### config.mk
export PLATFORM = ihp-sg13g2
export DESIGN_NAME = rptr_empty
export DESIGN_NICKNAME = d
export VERILOG_FILES = /design/src/rtl/fifo_ptr_pkg.sv /design/src/rtl/rptr_empty_gray2bin.sv /design/src/rtl/rptr_empty.sv
export SDC_FILE = /design/constraint.sdc
export NUM_CORES = 1
export LEC_CHECK = 0
export BUFFER_PORTS_ARGS = -buffer_cell sg13g2_buf_2
export CORE_AREA = 18 18 81 84
export DETAILED_ROUTE_END_ITERATION = 16
export DIE_AREA = 0 0 99 102
export GPL_TIMING_DRIVEN = 0
export PLACE_DENSITY = 0.6
export SLEW_MARGIN = 30
export SYNTH_ARGS = -nofsm -noshare
export SYNTH_HDL_FRONTEND = slang
export SYNTH_SLANG_ARGS = --single-unit
export TNS_END_PERCENT = 50
### constraint.sdc
create_clock -name rclk -period 1.4 [get_ports rclk]
set_input_delay 0.14 -clock rclk [delete_from_list [all_inputs] [get_ports rclk]]
set_output_delay 0.14 -clock rclk [all_outputs]
set_load 0.01 [all_outputs]
### src/rtl/fifo_ptr_pkg.sv
// Shared constants and Gray-code helpers for the read and write pointer blocks of the dual-clock FIFO.
package fifo_ptr_pkg;

  localparam int FIFO_ADDRSIZE = 5;

  typedef logic [FIFO_ADDRSIZE:0] ptr_t;

  function automatic ptr_t bin2gray(input ptr_t bin);
    return (bin >> 1) ^ bin;
  endfunction

  // Each binary bit is the XOR of every Gray bit at or above it.
  function automatic ptr_t gray2bin(input ptr_t gray);
    ptr_t bin;
    bin = '0;
    for (int i = 0; i <= FIFO_ADDRSIZE; i++) begin
      bin[i] = ^(gray >> i);
    end
    return bin;
  endfunction

endpackage

### src/rtl/rptr_empty_gray2bin.sv
// Combinational Gray-to-binary decoder, used to turn the synchronized write pointer into a count.
module gray2bin #(
  parameter int WIDTH = 6
) (
  input  logic [WIDTH-1:0] gray,
  output logic [WIDTH-1:0] bin
);

  for (genvar i = 0; i < WIDTH; i++) begin : g_bit
    assign bin[i] = ^(gray >> i);
  end

endmodule

### src/rtl/rptr_empty.sv
// Read-side pointer, empty flag and sticky underflow of the dual-clock FIFO, clocked on falling rclk.
// Fill level and almost-empty are built only when RPTR_EMPTY_LEVEL_EN is defined.
module rptr_empty
  import fifo_ptr_pkg::*;
#(
  parameter int ADDRSIZE      = FIFO_ADDRSIZE,
  parameter int AEMPTY_THRESH = 4
) (
  input  logic                rclk,
  input  logic                rrst,
  input  logic                rinc,
  input  logic [ADDRSIZE:0]   rq2_wptr,
  output logic                rempty,
  output logic [ADDRSIZE-1:0] raddr,
  output logic [ADDRSIZE:0]   rptr,
  output logic                rundflow,
  output logic [ADDRSIZE:0]   rlevel,
  output logic                raempty
);

  logic [ADDRSIZE:0] rbin;
  logic [ADDRSIZE:0] rbinnext;
  logic [ADDRSIZE:0] rgraynext;
  logic              rd_ok;

  assign rd_ok     = rinc & ~rempty;
  assign rbinnext  = rbin + {{ADDRSIZE{1'b0}}, rd_ok};
  assign rgraynext = (rbinnext >> 1) ^ rbinnext;
  assign raddr     = rbin[ADDRSIZE-1:0];

`ifdef RPTR_EMPTY_LEVEL_EN
  logic [ADDRSIZE:0] rwbin;
  logic [ADDRSIZE:0] level_next;

  gray2bin #(.WIDTH(ADDRSIZE + 1)) u_wptr_dec (
    .gray (rq2_wptr),
    .bin  (rwbin)
  );

  // Modular difference stays correct across pointer wrap.
  assign level_next = rwbin - rbinnext;
`else
  assign rlevel  = '0;
  assign raempty = 1'b1;
`endif

  always_ff @(negedge rclk or posedge rrst) begin
    if (rrst) begin
      rbin     <= '0;
      rptr     <= '0;
      rempty   <= 1'b1;
      rundflow <= 1'b0;
`ifdef RPTR_EMPTY_LEVEL_EN
      rlevel   <= '0;
      raempty  <= 1'b1;
`endif
    end else begin
      // NOTE: non-blocking so every flop here samples the pre-edge value of rbin and rempty.
      rbin     <= rbinnext;
      rptr     <= rgraynext;
      rempty   <= (rgraynext == rq2_wptr);
      rundflow <= rundflow | (rinc & rempty);
`ifdef RPTR_EMPTY_LEVEL_EN
      rlevel   <= level_next;
      raempty  <= (level_next <= (ADDRSIZE + 1)'(AEMPTY_THRESH));
`endif
    end
  end

endmodule

### ihp-sg13g2_excerpts/config.mk
# Some lines of ihp-sg13g2/config.mk
# A value set with ?= is a default, which the design's own settings replace.
export DONT_USE_CELLS += \
sg13g2_lgcp_1 \
sg13g2_sighold \
sg13g2_slgcp_1 \
sg13g2_dfrbp_2
export IO_PLACER_V ?= Metal2
export IO_PLACER_H ?= Metal3
export MIN_ROUTING_LAYER    ?= Metal2
export MAX_ROUTING_LAYER    ?= Metal5
### ihp-sg13g2_excerpts/tech.lef
# Some lines of ihp-sg13g2/lef/sg13g2_tech.lef
LAYER Metal1
  TYPE ROUTING ;
  DIRECTION HORIZONTAL ;
  PITCH 0.42 ;
  WIDTH 0.16 ;
END Metal1
LAYER Metal2
  TYPE ROUTING ;
  DIRECTION VERTICAL ;
  PITCH 0.48 ;
  WIDTH 0.20 ;
END Metal2
LAYER Metal3
  TYPE ROUTING ;
  DIRECTION HORIZONTAL ;
  PITCH 0.42 ;
  WIDTH 0.20 ;
END Metal3
LAYER Metal4
  TYPE ROUTING ;
  DIRECTION VERTICAL ;
  PITCH 0.48 ;
  WIDTH 0.20 ;
END Metal4
LAYER Metal5
  TYPE ROUTING ;
  DIRECTION HORIZONTAL ;
  PITCH 0.42 ;
  WIDTH 0.20 ;
END Metal5
# Some lines of ihp-sg13g2/lef/sg13g2_stdcell.lef
SITE CoreSite
  CLASS CORE ;
  SIZE 0.48 BY 3.78 ;
END CoreSite
### ihp-sg13g2_excerpts/setRC.tcl
# Some lines of ihp-sg13g2/setRC.tcl
# Resistance in kohm and capacitance in pF, per um of wire. Final timing uses extracted values instead.
set_layer_rc -layer Metal2 -resistance 2.53519E-03 -capacitance 1.69121E-04
set_layer_rc -layer Metal3 -resistance 1.54329E-03 -capacitance 1.82832E-04
set_layer_rc -layer Metal4 -resistance 6.31424E-04 -capacitance 1.66454E-04
set_layer_rc -layer Metal5 -resistance 6.84051E-04 -capacitance 8.57431E-05
set_wire_rc -signal -resistance 2.07259E-03 -capacitance 1.73072E-04
set_wire_rc -clock -resistance 2.48603E-03 -capacitance 1.44812E-04
### ihp-sg13g2_excerpts/cells.lib
/* An excerpt, not the whole library; the values are those that the flow read. It holds, for a
   selection of cell families, the type with the most total area after synthesis of run 1. Other
   cells, attributes and tables are omitted. */
/* ihp-sg13g2/lib/sg13g2_stdcell_typ_1p20V_25C.lib */
library (sg13g2_stdcell_typ_1p20V_25C) {
  delay_model : table_lookup;
  capacitive_load_unit (1,pf);
  leakage_power_unit : "1pW";
  time_unit : "1ns";
  voltage_unit : "1V";
  nom_temperature : 25;
  nom_voltage : 1.2;
  operating_conditions (sg13g2_stdcell_typ_1p20V_25C) {
    process : 1;
    temperature : 25;
    voltage : 1.2;
  }
  cell (sg13g2_buf_8) {
    area : 23.5872;
    cell_leakage_power : 692.69;
    pin (X) {
      direction : "output";
      function : "A";
      max_capacitance : 2.4;
    }
    pin (A) {
      direction : "input";
      capacitance : 0.00856578;
    }
  }
  cell (sg13g2_dfrbpq_1) {
    area : 48.9888;
    cell_leakage_power : 510.516;
    pin (Q) {
      direction : "output";
      function : "IQ";
      max_capacitance : 0.3;
    }
    pin (CLK) {
      direction : "input";
      capacitance : 0.00276968;
    }
    pin (D) {
      direction : "input";
      capacitance : 0.00141962;
    }
    pin (RESET_B) {
      direction : "input";
      capacitance : 0.00508666;
    }
    ff (IQ,IQN) {
      clear : "RESET_B'";
      clocked_on : "CLK";
      next_state : "D";
    }
  }
  cell (sg13g2_nand2b_1) {
    area : 9.072;
    cell_leakage_power : 128.618;
    pin (Y) {
      direction : "output";
      function : "!(!A_N*B)";
      max_capacitance : 0.3;
    }
    pin (A_N) {
      direction : "input";
      capacitance : 0.00224218;
    }
    pin (B) {
      direction : "input";
      capacitance : 0.00302537;
    }
  }
  cell (sg13g2_xnor2_1) {
    area : 14.5152;
    cell_leakage_power : 194.767;
    pin (Y) {
      direction : "output";
      function : "!(A^B)";
      max_capacitance : 0.3;
    }
    pin (A) {
      direction : "input";
      capacitance : 0.00562179;
    }
    pin (B) {
      direction : "input";
      capacitance : 0.00508831;
    }
  }
}
# --- Cells and area after synthesis of run 1, for the excerpt's cell types ---
synth_cell_usage:
  columns: ["cell", "n", "total_area_um2"]
  rows:
  - ["dfrbpq_1", 13, 636.9]
  - ["xnor2_1", 9, 130.6]
  - ["buf_8", 3, 70.8]
  - ["nand2b_1", 6, 54.4]
  - ["types not in the excerpt (22)", 52, 527.9]
  - ["all cells", 83, 1420.6]

==> PnR_summary.wiki, run 1 <==
{| class="wikitable"
! Metric !! Value
|-
| Result of the run || complete, but fails checks
|-
| Violations in the final reports || setup timing
|-
| #FFs+latches synth || 13
|-
| Biggest fanout along the worst timing path || 6
|-
| Min setup slack post-route || -0.139 ns
|-
| Max cap viols || 0
|-
| RSZ-0062 raised after global routing || true
|-
| Vert. Die Dim || about 100 um
|-
| Part of the Yosys area used for sequential elements || 0.448
|-
| Setup-failing EPs final || 3
|-
| Cell-internal power || approximately 1.3 mW
|-
| Count of routing violations after the opening detailed-route iteration || 17
|-
| Cell count after synthesis || 83
|-
| Largest area contributor in the netlist || sg13g2_dfrbpq_1
|-
| Count of antenna-violating nets left after detailed routing || 0
|-
| Cell types occupying the most area after synthesis || sg13g2_dfrbpq_1, sg13g2_xnor2_1, sg13g2_xor2_1, sg13g2_buf_8, sg13g2_buf_1
|-
| Clock-pin slew on the worst setup and hold paths || about 0.030 ns
|-
| Accumulated negative setup slack || -0.171 ns
|-
| Worst slew margin relative to its limit || 0.906
|-
| Number of cells traversed by the worst register-to-register path || 7
|-
| Sequential Power Share || 0.468
|-
| Class of the tightest hold or removal check || register to register
|-
| Launch point of the worst reg-to-reg path || rbin[1]$_DFF_NP0_
|-
| Maximum single-stage delay on the critical path || between 0.15 and 0.2 ns
|-
| R2r endpoint || rempty$_DFF_NP1_
|-
| Avg Vias per Cell || slightly below 5
|-
| Count of hold buffers inserted by post-cts repair || 0
|-
| Crit end category || register
|-
| Filler Cell Count || 256
|-
| Antenna Cells || 0
|-
| Worst slew pin tran || between 0.2 and 0.25 ns
|-
| Mean instance size in the synthesized netlist || around 17 um2
|-
| Final-report hold violation count || 0
|-
| Quantity of I/O buffers inserted on ports || 21
|-
| Worst hold path cell count || 1
|-
| Critical path, cell by cell || buf_16, and4_1, buf_8, buf_16, a21oi_2, mux2_1, o21ai_1, or4_1
|-
| Area share of the largest cell type after synthesis || 0.448
|-
| Most used flip-flop cell after synthesis || sg13g2_dfrbpq_1
|-
| Standby leakage power || between 100 and 150 nW
|-
| Startpoint of the tightest hold check path || rundflow$_DFF_NP0_
|-
| Max-slew violation count || 0
|-
| First-pass GRT wire length || approximately 4800 um
|-
| Switching Power || roughly 0.54 mW
|-
| Proportion of total power due to net switching || 0.299
|-
| Congestion Overflow GR || 0
|-
| Number of antenna violations at the first check in global routing || 0
|-
| Die X-Extent || a little under 100 um
|-
| Final WL || between 2000 and 3000 um
|-
| Detailed placer's ending HPWL || ~2100 um
|-
| Maximum ir drop on the vdd rail || 3.76 mV
|-
| First-pass DRT Iterations || 4
|-
| Commonest cells in the netlist || sg13g2_dfrbpq_1, sg13g2_xnor2_1, sg13g2_buf_1, sg13g2_nand2b_1, sg13g2_xor2_1
|-
| Total Power Consumption || ~1.8 mW
|-
| Clock tree skew after final layout || slightly above 0.006 ns
|-
| Die outline area || 10100 um2
|-
| Number of buffers created by CTS || 3
|-
| Unique cell type count in the Yosys netlist || 26
|-
| Total GRT Usage || 0.0416
|-
| Number of remaining DRC errors || 0
|-
| Share of post-route cells with drive strength above 1 || 0.259
|-
| Start-to-end type of the worst setup path || input port to register
|-
| Most numerous cell on the critical path || sg13g2_buf_16
|-
| Ys Warns || 1
|-
| Routed WL per cell || around 20 um
|-
| WP data arrival || 0.93 ns
|-
| Maximum number of buffers from clock root to sink || 2
|-
| CTS Sinks || 13
|-
| Cell area after synthesis || 1420 um2
|-
| Number of global-route vias before repair || ~720
|-
| Routed via count || between 600 and 700
|-
| CTS tree || done
|-
| I/O Pins || 29
|-
| Largest net degree at the start of global routing || 9
|-
| CTS H-Tree Depth || 1
|-
| Core footprint || between 4000 and 5000 um2
|-
| Library cell with the highest instance count after synthesis || sg13g2_dfrbpq_1
|-
| Rows || 17
|-
| Sequential standard cell area || between 600 and 700 um2
|-
| Source-to-sink clock delay at the later pin of the worst-skew pair || ~0.21 ns
|-
| Final #Nets || 145
|-
| CTS Root Cell || sg13g2_buf_2
|-
| Fraction of power consumed by combinational cells || 0.422
|-
| Effective utilization at floorplan || 0.354
|-
| Area used by multi-input combinational logic || 624 um2
|-
| Well tap count || 0
|-
| Clock share of power || 0.110
|-
| Cell type of the slowest stage on the worst timing path || sg13g2_or4_1
|-
| Pins over their fanout limit || 0
|-
| Placer Congestion || ~0.53
|-
| Slack of the worst reg-to-reg path || 0.26 ns
|-
| Worst hold endpoint || rundflow$_DFF_NP0_
|-
| WP data required || around 0.79 ns
|-
| Startpoint kind of the worst setup timing path || input port
|-
| Synth-to-Final Area Change || 34.9%
|-
| Power Density || approximately 950 nW/um2
|}
worst max path at each step:
stage	startpoint	to	slack (ns)	depth (start not counted)
after floorplan	rinc	rempty$_DFF_NP1_	-0.20	6
after global placement	rinc	rempty$_DFF_NP1_	-0.35	7
after detailed placement	rinc	rempty$_DFF_NP1_	-0.54	8
after CTS	rinc	rempty$_DFF_NP1_	-0.16	8
after global routing	rinc	rempty$_DFF_NP1_	-0.17	8
final	rinc	rempty$_DFF_NP1_	-0.14	8
final cells by class:
cell class / count / area share
sequential: 13 / 0.335
tie: 7 / 0.0265
multi-input combinational: 54 / 0.326
clock inverter: 14 / 0.0398
clock buffer: 3 / 0.0142
buffer: 11 / 0.0672
inverter: 2 / 0.00568
timing repair buffer: 31 / 0.186
worst max-delay path, delay by kind of cell:
| family | cells | cell delay, ns |
|---|---|---|
| AOI/OAI and AO/OA | 2 | 0.11 |
| buffers and inverters | 3 | 0.21 |
| and+or+nand+nor | 2 | 0.33 |
| muxes | 1 | 0.14 |
cells in the final DEF (no fill, tap or decap), types with 2 or more instances in the layout:
cell type	Yosys	layout
sg13g2_xnor2_1	9	9
sg13g2_inv_1	3	16
sg13g2_and4_1	2	2
sg13g2_dfrbpq_1	13	10
sg13g2_xor2_1	5	5
sg13g2_buf_16	0	2
sg13g2_nor3_1	2	2
sg13g2_a221oi_1	2	2
sg13g2_a21oi_1	3	3
sg13g2_nand3b_1	2	2
sg13g2_nand2_1	3	3
sg13g2_nand2b_1	6	6
sg13g2_o21ai_1	4	4
sg13g2_nor2_1	3	3
sg13g2_buf_1	8	15
sg13g2_mux2_1	2	2
sg13g2_buf_2	0	24
sg13g2_tielo	1	6
sg13g2_and2_1	3	3
sg13g2_dfrbpq_2	0	3
sg13g2_buf_8	3	4
sg13g2_a22oi_1	2	2
layer usage:
layer   routed length, um  up-vias  GRT usage
Metal2               1680      282      0.118
Metal5                  0        -          0
Metal3               1070        2     0.0550
Metal4                  4        0          0
Metal1                  -      376          -
kinds of logic after synthesis:
logic type,count (synthesis),share of synthesized area
xor+xnor,14,0.143
flops,13,0.448
compound gates,13,0.0996
buf+inv,14,0.102
mux,2,0.0255
other cells,2,0.0102
simple gates,25,0.171
sequential cells by signal, summed over array words and instances, names as in the netlist:
register and cells:
rundflow 1, rbin 6, rempty 1, rptr 5
power by group through the flow:
stage | sequential, mW | clock, mW | combinational [mW]
global route | 0.868 | 0.235 | 0.856
CTS | 0.849 | 0.203 | 0.769
floorplan | 0.868 | 0.0426 | 0.441
finish | 0.853 | 0.200 | 0.769
global placement | 0.842 | 0.0426 | 0.675
detailed placement | 0.847 | 0.0426 | 0.701
per-stage QoR:
step,setup slack [ns],instances,utilization,cell area (um2),hold WS (ns)
2_1_floorplan,-0.205,88,-,1460,0.291
3_3_place_gp,-0.348,109,0.411,1650,0.273
3_5_place_dp,-0.543,113,0.418,1680,0.277
4_1_cts,-0.158,137,0.476,1910,0.286
5_1_grt,-0.172,135,0.478,1920,0.303
6_report,-0.139,135,0.478,1920,0.284
what timing repair did:
action	4_1_cts	5_1_grt
setup endpoints to repair	9	7
hold endpoints to repair	0	0
gates cloned	0	0
gates resized for setup	8	4
pin swaps	1	5
setup buffers	8	1
Note: power is estimated with default switching activity, not from simulation.
==> run 2, diff against run 1 <==
- ABC_AREA: not set -> 1
- PLACE_DENSITY: 0.6 -> 0.57
==> run 2 against run 1 <==
The run still ends with setup timing unresolved. Global-route usage fell by 0.13 points. Register-to-register slack got worse by 0.05 ns. Clock power barely moved. Power fell by 5.7%. Hold slack improved by 0.0021 ns. Synthesized area fell by 9.6%. Setup slack got worse by 0.019 ns. Critical endpoint unchanged.
==> PnR_summary.wiki, run 2 <==
{| class="wikitable"
! Metric !! Value
|-
| Result of the run || complete, but fails checks
|-
| Violations in the final reports || setup timing
|-
| Cell area after synthesis || 1280 um2
|-
| Max-slew violation count || 0
|-
| Number of cells traversed by the worst register-to-register path || 11
|-
| Parity-gate share of the synthesized area counting xor and xnor cells || 0.0678
|-
| Filler Cell Count || approximately 270
|-
| Biggest fanout along the worst timing path || 3
|-
| Clock tree skew after final layout || roughly 0.0066 ns
|-
| Part of the Yosys area used for sequential elements || 0.496
|-
| Cell type of the slowest stage on the worst timing path || sg13g2_nand3_1
|-
| Routed via count || 652
|-
| Well tap count || 0
|-
| Most common cell after layout, fill and taps aside || sg13g2_buf_1
|-
| Standby leakage power || 142 nW
|-
| Count of antenna-violating nets left after detailed routing || 0
|-
| Most used flip-flop cell after synthesis || sg13g2_dfrbpq_1
|-
| Worst hold endpoint || rundflow$_DFF_NP0_
|-
| Cell count after synthesis || 86
|-
| Antenna Cells || 0
|-
| Number of flip-flops under the largest register name || 6
|-
| Total GRT Usage || 0.0404
|-
| Final #Nets || about 160
|-
| Detailed placer's ending HPWL || slightly below 2000 um
|-
| Max cap viols || 0
|-
| Startpoint of the tightest hold check path || rundflow$_DFF_NP0_
|-
| Slack of the worst reg-to-reg path || ~0.21 ns
|-
| Layout Cells excl Fill || approximately 150
|-
| Critical path, cell by cell || buf_16, nand3_1, buf_1, nor3_2, nand3_1, nand2_2, nand2_2, nand2b_2, nand2_2, nor2_2, nand2_1
|-
| Maximum number of buffers from clock root to sink || 2
|-
| Routed WL per cell || approximately 18 um
|-
| Crit end category || register
|-
| Startpoint kind of the worst setup timing path || input port
|-
| Unique cell type count in the Yosys netlist || 20
|-
| Pins over their fanout limit || 0
|-
| Maximum ir drop on the vdd rail || around 8.9 mV
|-
| Die outline area || 10100 um2
|-
| Maximum single-stage delay on the critical path || about 0.15 ns
|-
| Worst slew margin relative to its limit || 0.907
|-
| WP data required || 0.80 ns
|-
| Class of the tightest hold or removal check || register to register
|-
| Largest net degree at the start of global routing || 9
|-
| Commonest cells in the netlist || sg13g2_nand2_1, sg13g2_dfrbpq_1, sg13g2_nand3_1, sg13g2_inv_1, sg13g2_buf_1
|-
| Placer Congestion || around 0.47
|-
| Congestion Overflow GR || 0
|-
| Count of hold buffers inserted by post-cts repair || 0
|-
| Mean instance size in the synthesized netlist || 14.9 um2
|-
| Setup-failing EPs final || 3
|-
| #FFs+latches synth || 13
|-
| Clock-pin slew on the worst setup and hold paths || 0.03 ns
|-
| Worst hold path cell count || 1
|-
| Number of antenna violations at the first check in global routing || 0
|-
| Launch point of the worst reg-to-reg path || rempty$_DFF_NP1_
|-
| Min setup slack post-route || -0.158 ns
|-
| CTS tree || done
|-
| Main combinational cell family by area after synthesis || simple AND/OR/NAND/NOR gates
|-
| R2r endpoint || rempty$_DFF_NP1_
|-
| CTS Sinks || 13
|-
| Number of buffers created by CTS || 3
|-
| Vert. Die Dim || between 100 and 150 um
|-
| Core footprint || roughly 4000 um2
|-
| Start-to-end type of the worst setup path || input port to register
|-
| Simple-gate portion of the synthesized area || 0.323
|-
| Commonest cells after routing, fill and taps aside || sg13g2_buf_1, sg13g2_buf_2, sg13g2_inv_1, sg13g2_nand2_1, sg13g2_nand3_1
|-
| I/O Pins || 29
|-
| Library cell with the highest instance count after synthesis || sg13g2_nand2_1
|-
| Count of routing violations after the opening detailed-route iteration || 54
|-
| Avg Vias per Cell || around 4.4
|-
| Multiplexer fraction of the synthesized cell area || 0
|-
| WP data arrival || approximately 0.95 ns
|-
| Number of placed instances, taps included || 114
|-
| Effective utilization at floorplan || 0.320
|-
| First-pass DRT Iterations || 4
|-
| Launching element of the worst setup path || rinc
|-
| Cell types occupying the most area after synthesis || sg13g2_dfrbpq_1, sg13g2_nand2_1, sg13g2_nand3_1, sg13g2_xnor2_1, sg13g2_nand2_2
|-
| Source-to-sink clock delay at the later pin of the worst-skew pair || 0.22 ns
|-
| Rows || 17
|-
| Share of post-route cells with drive strength above 1 || 0.327
|-
| Largest register by flop count || rbin
|-
| Quantity of I/O buffers inserted on ports || 21
|-
| Top Registers || rbin x6, rptr x5
|-
| CTS H-Tree Depth || 1
|-
| First-pass GRT wire length || about 4400 um
|-
| Compound-gate portion of the synthesized area || 0.00989
|-
| Worst slew pin tran || around 0.23 ns
|-
| CTS Root Cell || sg13g2_buf_2
|-
| Final WL || around 2700 um
|-
| Largest area contributor in the netlist || sg13g2_dfrbpq_1
|-
| Synth-to-Final Area Change || 43.6%
|-
| Ys Warns || 1
|-
| Most numerous cell on the critical path || sg13g2_nand2_2
|-
| Final-report hold violation count || 0
|-
| Number of remaining DRC errors || 0
|-
| RSZ-0062 raised after global routing || true
|-
| Worst slack at placement || -0.408 ns
|-
| Number of global-route vias before repair || about 740
|-
| Die X-Extent || 99 um
|-
| Power Density || ~930 nW/um2
|-
| Area share of the largest cell type after synthesis || 0.496
|}
## run 2: changes by cell type after synthesis, sizes merged, moves of 4 or more
| cell | previous run | this run |
|---|---|---|
| a21oi | 4 | 0 |
| buf | 11 | 7 |
| inv | 3 | 11 |
| nand2 | 3 | 22 |
| nand2b | 6 | 2 |
| nand3 | 1 | 10 |
| o21ai | 4 | 0 |
| xnor2 | 9 | 4 |
## run 2: logic make-up (layout without fill, tap and decap cells)
family,Yosys count,in the layout
other,2,7
flip-flops,13,13
XOR/XNOR,6,6
buffers and inverters,18,74
AO/OA/AOI/OAI,1,1
AND/OR/NAND/NOR,46,46
## run 2: worst max-delay path, delay by kind of cell
kind                   cells  cell delay [ns]
AND/OR/NAND/NOR            9             0.65
buffers and inverters      2             0.15
## run 2: final cells by class
cell class / instances / area [um2] / share of cell area
Multi-Input combinational cell: 53 / 530 / 0.287
Clock inverter: 14 / 76.2 / 0.0413
Clock buffer: 3 / 27.2 / 0.0147
Timing Repair Buffer: 40 / 397 / 0.215
Buffer: 7 / 50.8 / 0.0275
Tie cell: 7 / 50.8 / 0.0275
Sequential cell: 13 / 650 / 0.352
Inverter: 10 / 63.5 / 0.0344
## run 2: how the worst max path moves through the flow
stage                       endpoint  slack, ns  cells after the start
global route        rempty$_DFF_NP1_      -0.20                     11
finish              rempty$_DFF_NP1_      -0.16                     11
global placement    rempty$_DFF_NP1_      -0.35                     10
detailed placement  rempty$_DFF_NP1_      -0.41                     10
CTS                 rempty$_DFF_NP1_      -0.13                     10
floorplan           rempty$_DFF_NP1_      -0.14                     10
## run 2: report_power, final
part | total [mW] | switching [mW] | internal, mW
Sequential | 0.836 | 0.0848 | 0.751
Combinational | 0.681 | 0.336 | 0.345
Clock | 0.202 | 0.128 | 0.0738
Total | 1.72 | 0.549 | 1.17
## run 2: what timing repair did
item                                    in CTS  in global routing
setup buffers                               15                  6
pin swaps                                    5                  3
endpoints found under the setup margin       3                 10
resized for setup                            6                 12
## run 2: through the flow
| stage | util | total power, mW | hold slack [ns] | setup TNS (ns) | cell area, um2 |
|---|---|---|---|---|---|
| finish | 0.460 | 1.72 | 0.286 | -0.336 | 1850 |
| global route | 0.460 | 1.87 | 0.299 | -0.602 | 1850 |
| CTS | 0.444 | 1.65 | 0.285 | -0.350 | 1780 |
| detailed placement | 0.381 | 1.44 | 0.275 | -1.15 | 1530 |
| global placement | 0.377 | 1.42 | 0.273 | -1.00 | 1510 |
| floorplan | - | 1.23 | 0.291 | -0.144 | 1320 |
## run 2: metal layers
metal   track usage  wire (um)  vias up
Metal5            0          0        -
Metal4            0         19        0
Metal3       0.0598       1030        6
Metal2        0.106       1650      263
Metal1            -          -      383
==> run 3, diff against run 2 <==
- ABC_AREA: 1 -> not set
- CTS_BUF_LIST: not set -> sg13g2_buf_8
- PLACE_DENSITY: 0.57 -> 0.6
==> run 3 against run 2 <==
The flow still finishes with violations (setup timing). Clock-buffer cell count stayed put. Largest power group unchanged. Global-route usage is 0.24 points higher. Critical path type unchanged. Register-to-register slack better by 0.05 ns. Final cell count decreased by 7.5%. Die area stayed put. Combinational power increased by 11%. Sequential power is 2% higher. Power grew 13%. Highest routed layer unchanged. Wire length rose by 4.7%. Setup slack got worse by 0.028 ns.
==> PnR_summary.wiki, run 3 (synthesis results as in run 1) <==
{| class="wikitable"
! Metric !! Value
|-
| Result of the run || complete, but fails checks
|-
| Violations in the final reports || setup timing
|-
| Total Power Consumption || between 1.5 and 2 mW
|-
| CTS Root Cell || sg13g2_buf_8
|-
| Clock tree skew after final layout || between 0.004 and 0.005 ns
|-
| Biggest fanout along the worst timing path || 6
|-
| Effective utilization at floorplan || 0.354
|-
| WP data required || ~0.75 ns
|-
| Filler Cell Count || 250
|-
| Top Registers || rbin x6, rptr x5
|-
| Number of buffers created by CTS || 3
|-
| Congestion Overflow GR || 0
|-
| Well tap count || 0
|-
| Count of antenna-violating nets left after detailed routing || 0
|-
| RSZ-0062 raised after global routing || true
|-
| Worst slew pin tran || 0.244 ns
|-
| WP data arrival || roughly 0.94 ns
|-
| Count of hold buffers inserted by post-cts repair || 0
|-
| Count of routing violations after the opening detailed-route iteration || 17
|-
| Final WL || between 2000 and 3000 um
|-
| Layout Cells excl Fill || 136
|-
| Critical path, cell by cell || buf_16, and4_1, buf_8, buf_16, a21oi_2, mux2_1, o21ai_1, or4_1
|-
| Area used by multi-input combinational logic || 626 um2
|-
| Number of placed instances, taps included || around 110
|-
| Maximum ir drop on the vdd rail || 4.93 mV
|-
| First-pass DRT Iterations || 4
|-
| Standby leakage power || 140 nW
|-
| First-pass GRT wire length || 4820 um
|-
| Avg Vias per Cell || 5.00
|-
| I/O Pins || 29
|-
| Quantity of I/O buffers inserted on ports || 21
|-
| Most common cell after layout, fill and taps aside || sg13g2_buf_2
|-
| Placer Congestion || 0.526
|-
| Cell type of the slowest stage on the worst timing path || sg13g2_or4_1
|-
| Class of the tightest hold or removal check || register to register
|-
| Crit end category || register
|-
| Number of global-route vias before repair || just over 700
|-
| Rows || 17
|-
| Setup-failing EPs final || 3
|-
| Worst slack at placement || -0.543 ns
|-
| Pins over their fanout limit || 0
|-
| Number of flip-flops under the largest register name || 6
|-
| Final #Nets || approximately 150
|-
| Worst slew margin relative to its limit || 0.903
|-
| CTS tree || done
|-
| Commonest cells after routing, fill and taps aside || sg13g2_buf_2, sg13g2_inv_1, sg13g2_buf_1, sg13g2_dfrbpq_1, sg13g2_xnor2_1
|-
| Max cap viols || 0
|-
| Source-to-sink clock delay at the later pin of the worst-skew pair || ~0.17 ns
|-
| Number of remaining DRC errors || 0
|-
| Maximum single-stage delay on the critical path || around 0.18 ns
|-
| Power Density || 992 nW/um2
|-
| Routed via count || 680
|-
| Largest register by flop count || rbin
|-
| Total GRT Usage || 0.0428
|-
| Die X-Extent || 99 um
|-
| Synth-to-Final Area Change || 37.4%
|-
| Kind of cell adding the most delay to the critical path || simple AND/OR/NAND/NOR gates
|-
| Max-slew violation count || 0
|-
| Bufs and invs on worst path || 3
|-
| Startpoint kind of the worst setup timing path || input port
|-
| Share of post-route cells with drive strength above 1 || 0.257
|-
| Vert. Die Dim || a little over 100 um
|-
| Number of antenna violations at the first check in global routing || 0
|-
| CTS H-Tree Depth || 1
|-
| Min setup slack post-route || -0.186 ns
|-
| Sequential standard cell area || between 600 and 700 um2
|-
| CTS Sinks || 13
|-
| Most numerous cell on the critical path || sg13g2_buf_16
|-
| Maximum number of buffers from clock root to sink || 2
|-
| Core footprint || 4010 um2
|-
| Clock-pin slew on the worst setup and hold paths || about 0.030 ns
|-
| Largest net degree at the start of global routing || 9
|-
| Die outline area || about 10000 um2
|-
| Antenna Cells || 0
|-
| Start-to-end type of the worst setup path || input port to register
|-
| Detailed placer's ending HPWL || approximately 2100 um
|-
| Routed WL per cell || around 21 um
|-
| Final-report hold violation count || 0
|}
==> run 3: cell count changes in the layout (fill, tap and decap cells not counted), moves of 5 or more <==
cell / previous run / this run
sg13g2_nand2_1: 14 / 3
sg13g2_nand3_1: 10 / 1
sg13g2_buf_1: 24 / 16
sg13g2_nand2_2: 8 / 0
sg13g2_dfrbpq_1: 6 / 11
sg13g2_dfrbpq_2: 7 / 2
sg13g2_inv_1: 21 / 16
sg13g2_nand2b_1: 1 / 6
sg13g2_xnor2_1: 4 / 9
==> run 3: cell type report <==
| cell class | count | share of cell area |
|---|---|---|
| buffer | 11 | 0.0660 |
| sequential | 13 | 0.328 |
| inverter | 2 | 0.00558 |
| clock inverter | 14 | 0.0390 |
| clock buffer | 3 | 0.0362 |
| tie | 7 | 0.0260 |
| timing repair buffer | 32 | 0.178 |
| multi-input combinational | 54 | 0.321 |
==> run 3: power by group <==
group | internal (mW) | switching, mW
Clock | 0.190 | 0.142
Combinational | 0.426 | 0.330
Sequential | 0.760 | 0.0886
==> run 3: path summary, 6_finish.rpt <==
kind	startpoint	end	slack, ns	cells after the start
worst max-delay path	rinc	rempty$_DFF_NP1_	-0.19	8
worst min-delay path	rundflow$_DFF_NP0_	rundflow$_DFF_NP0_	0.28	1
worst max register to register	rbin[1]$_DFF_NP0_	rempty$_DFF_NP1_	0.26	7
worst min register to register	rundflow$_DFF_NP0_	rundflow$_DFF_NP0_	0.28	1
max in group asynchronous	rrst	rundflow$_DFF_NP0_	0.22	3
min in group asynchronous	rrst	rbin[5]$_DFF_NP0_	1.06	3
==> run 3: metrics by stage <==
step	util	setup TNS (ns)	hold slack (ns)	instance area, um2
floorplan	-	-0.252	0.291	1460
global placement	0.411	-0.933	0.273	1650
CTS	0.486	-0.327	0.284	1950
finish	0.487	-0.325	0.283	1950
detailed placement	0.418	-2.46	0.277	1680
global route	0.487	-0.532	0.300	1950
==> run 3: what timing repair did <==
| action | CTS | global route |
|---|---|---|
| gates resized for setup | 8 | 3 |
| pin swaps | 2 | 6 |
| hold endpoints to repair | 0 | 0 |
| setup buffers | 8 | 1 |
| endpoints found under the setup margin | 10 | 6 |
==> run 3: layer usage <==
| metal | vias up | GRT usage | wire [um] |
|---|---|---|---|
| Metal5 | - | 0 | 0 |
| Metal1 | 379 | - | - |
| Metal3 | 7 | 0.0554 | 1080 |
| Metal2 | 294 | 0.123 | 1720 |
| Metal4 | 0 | 0 | 26 |
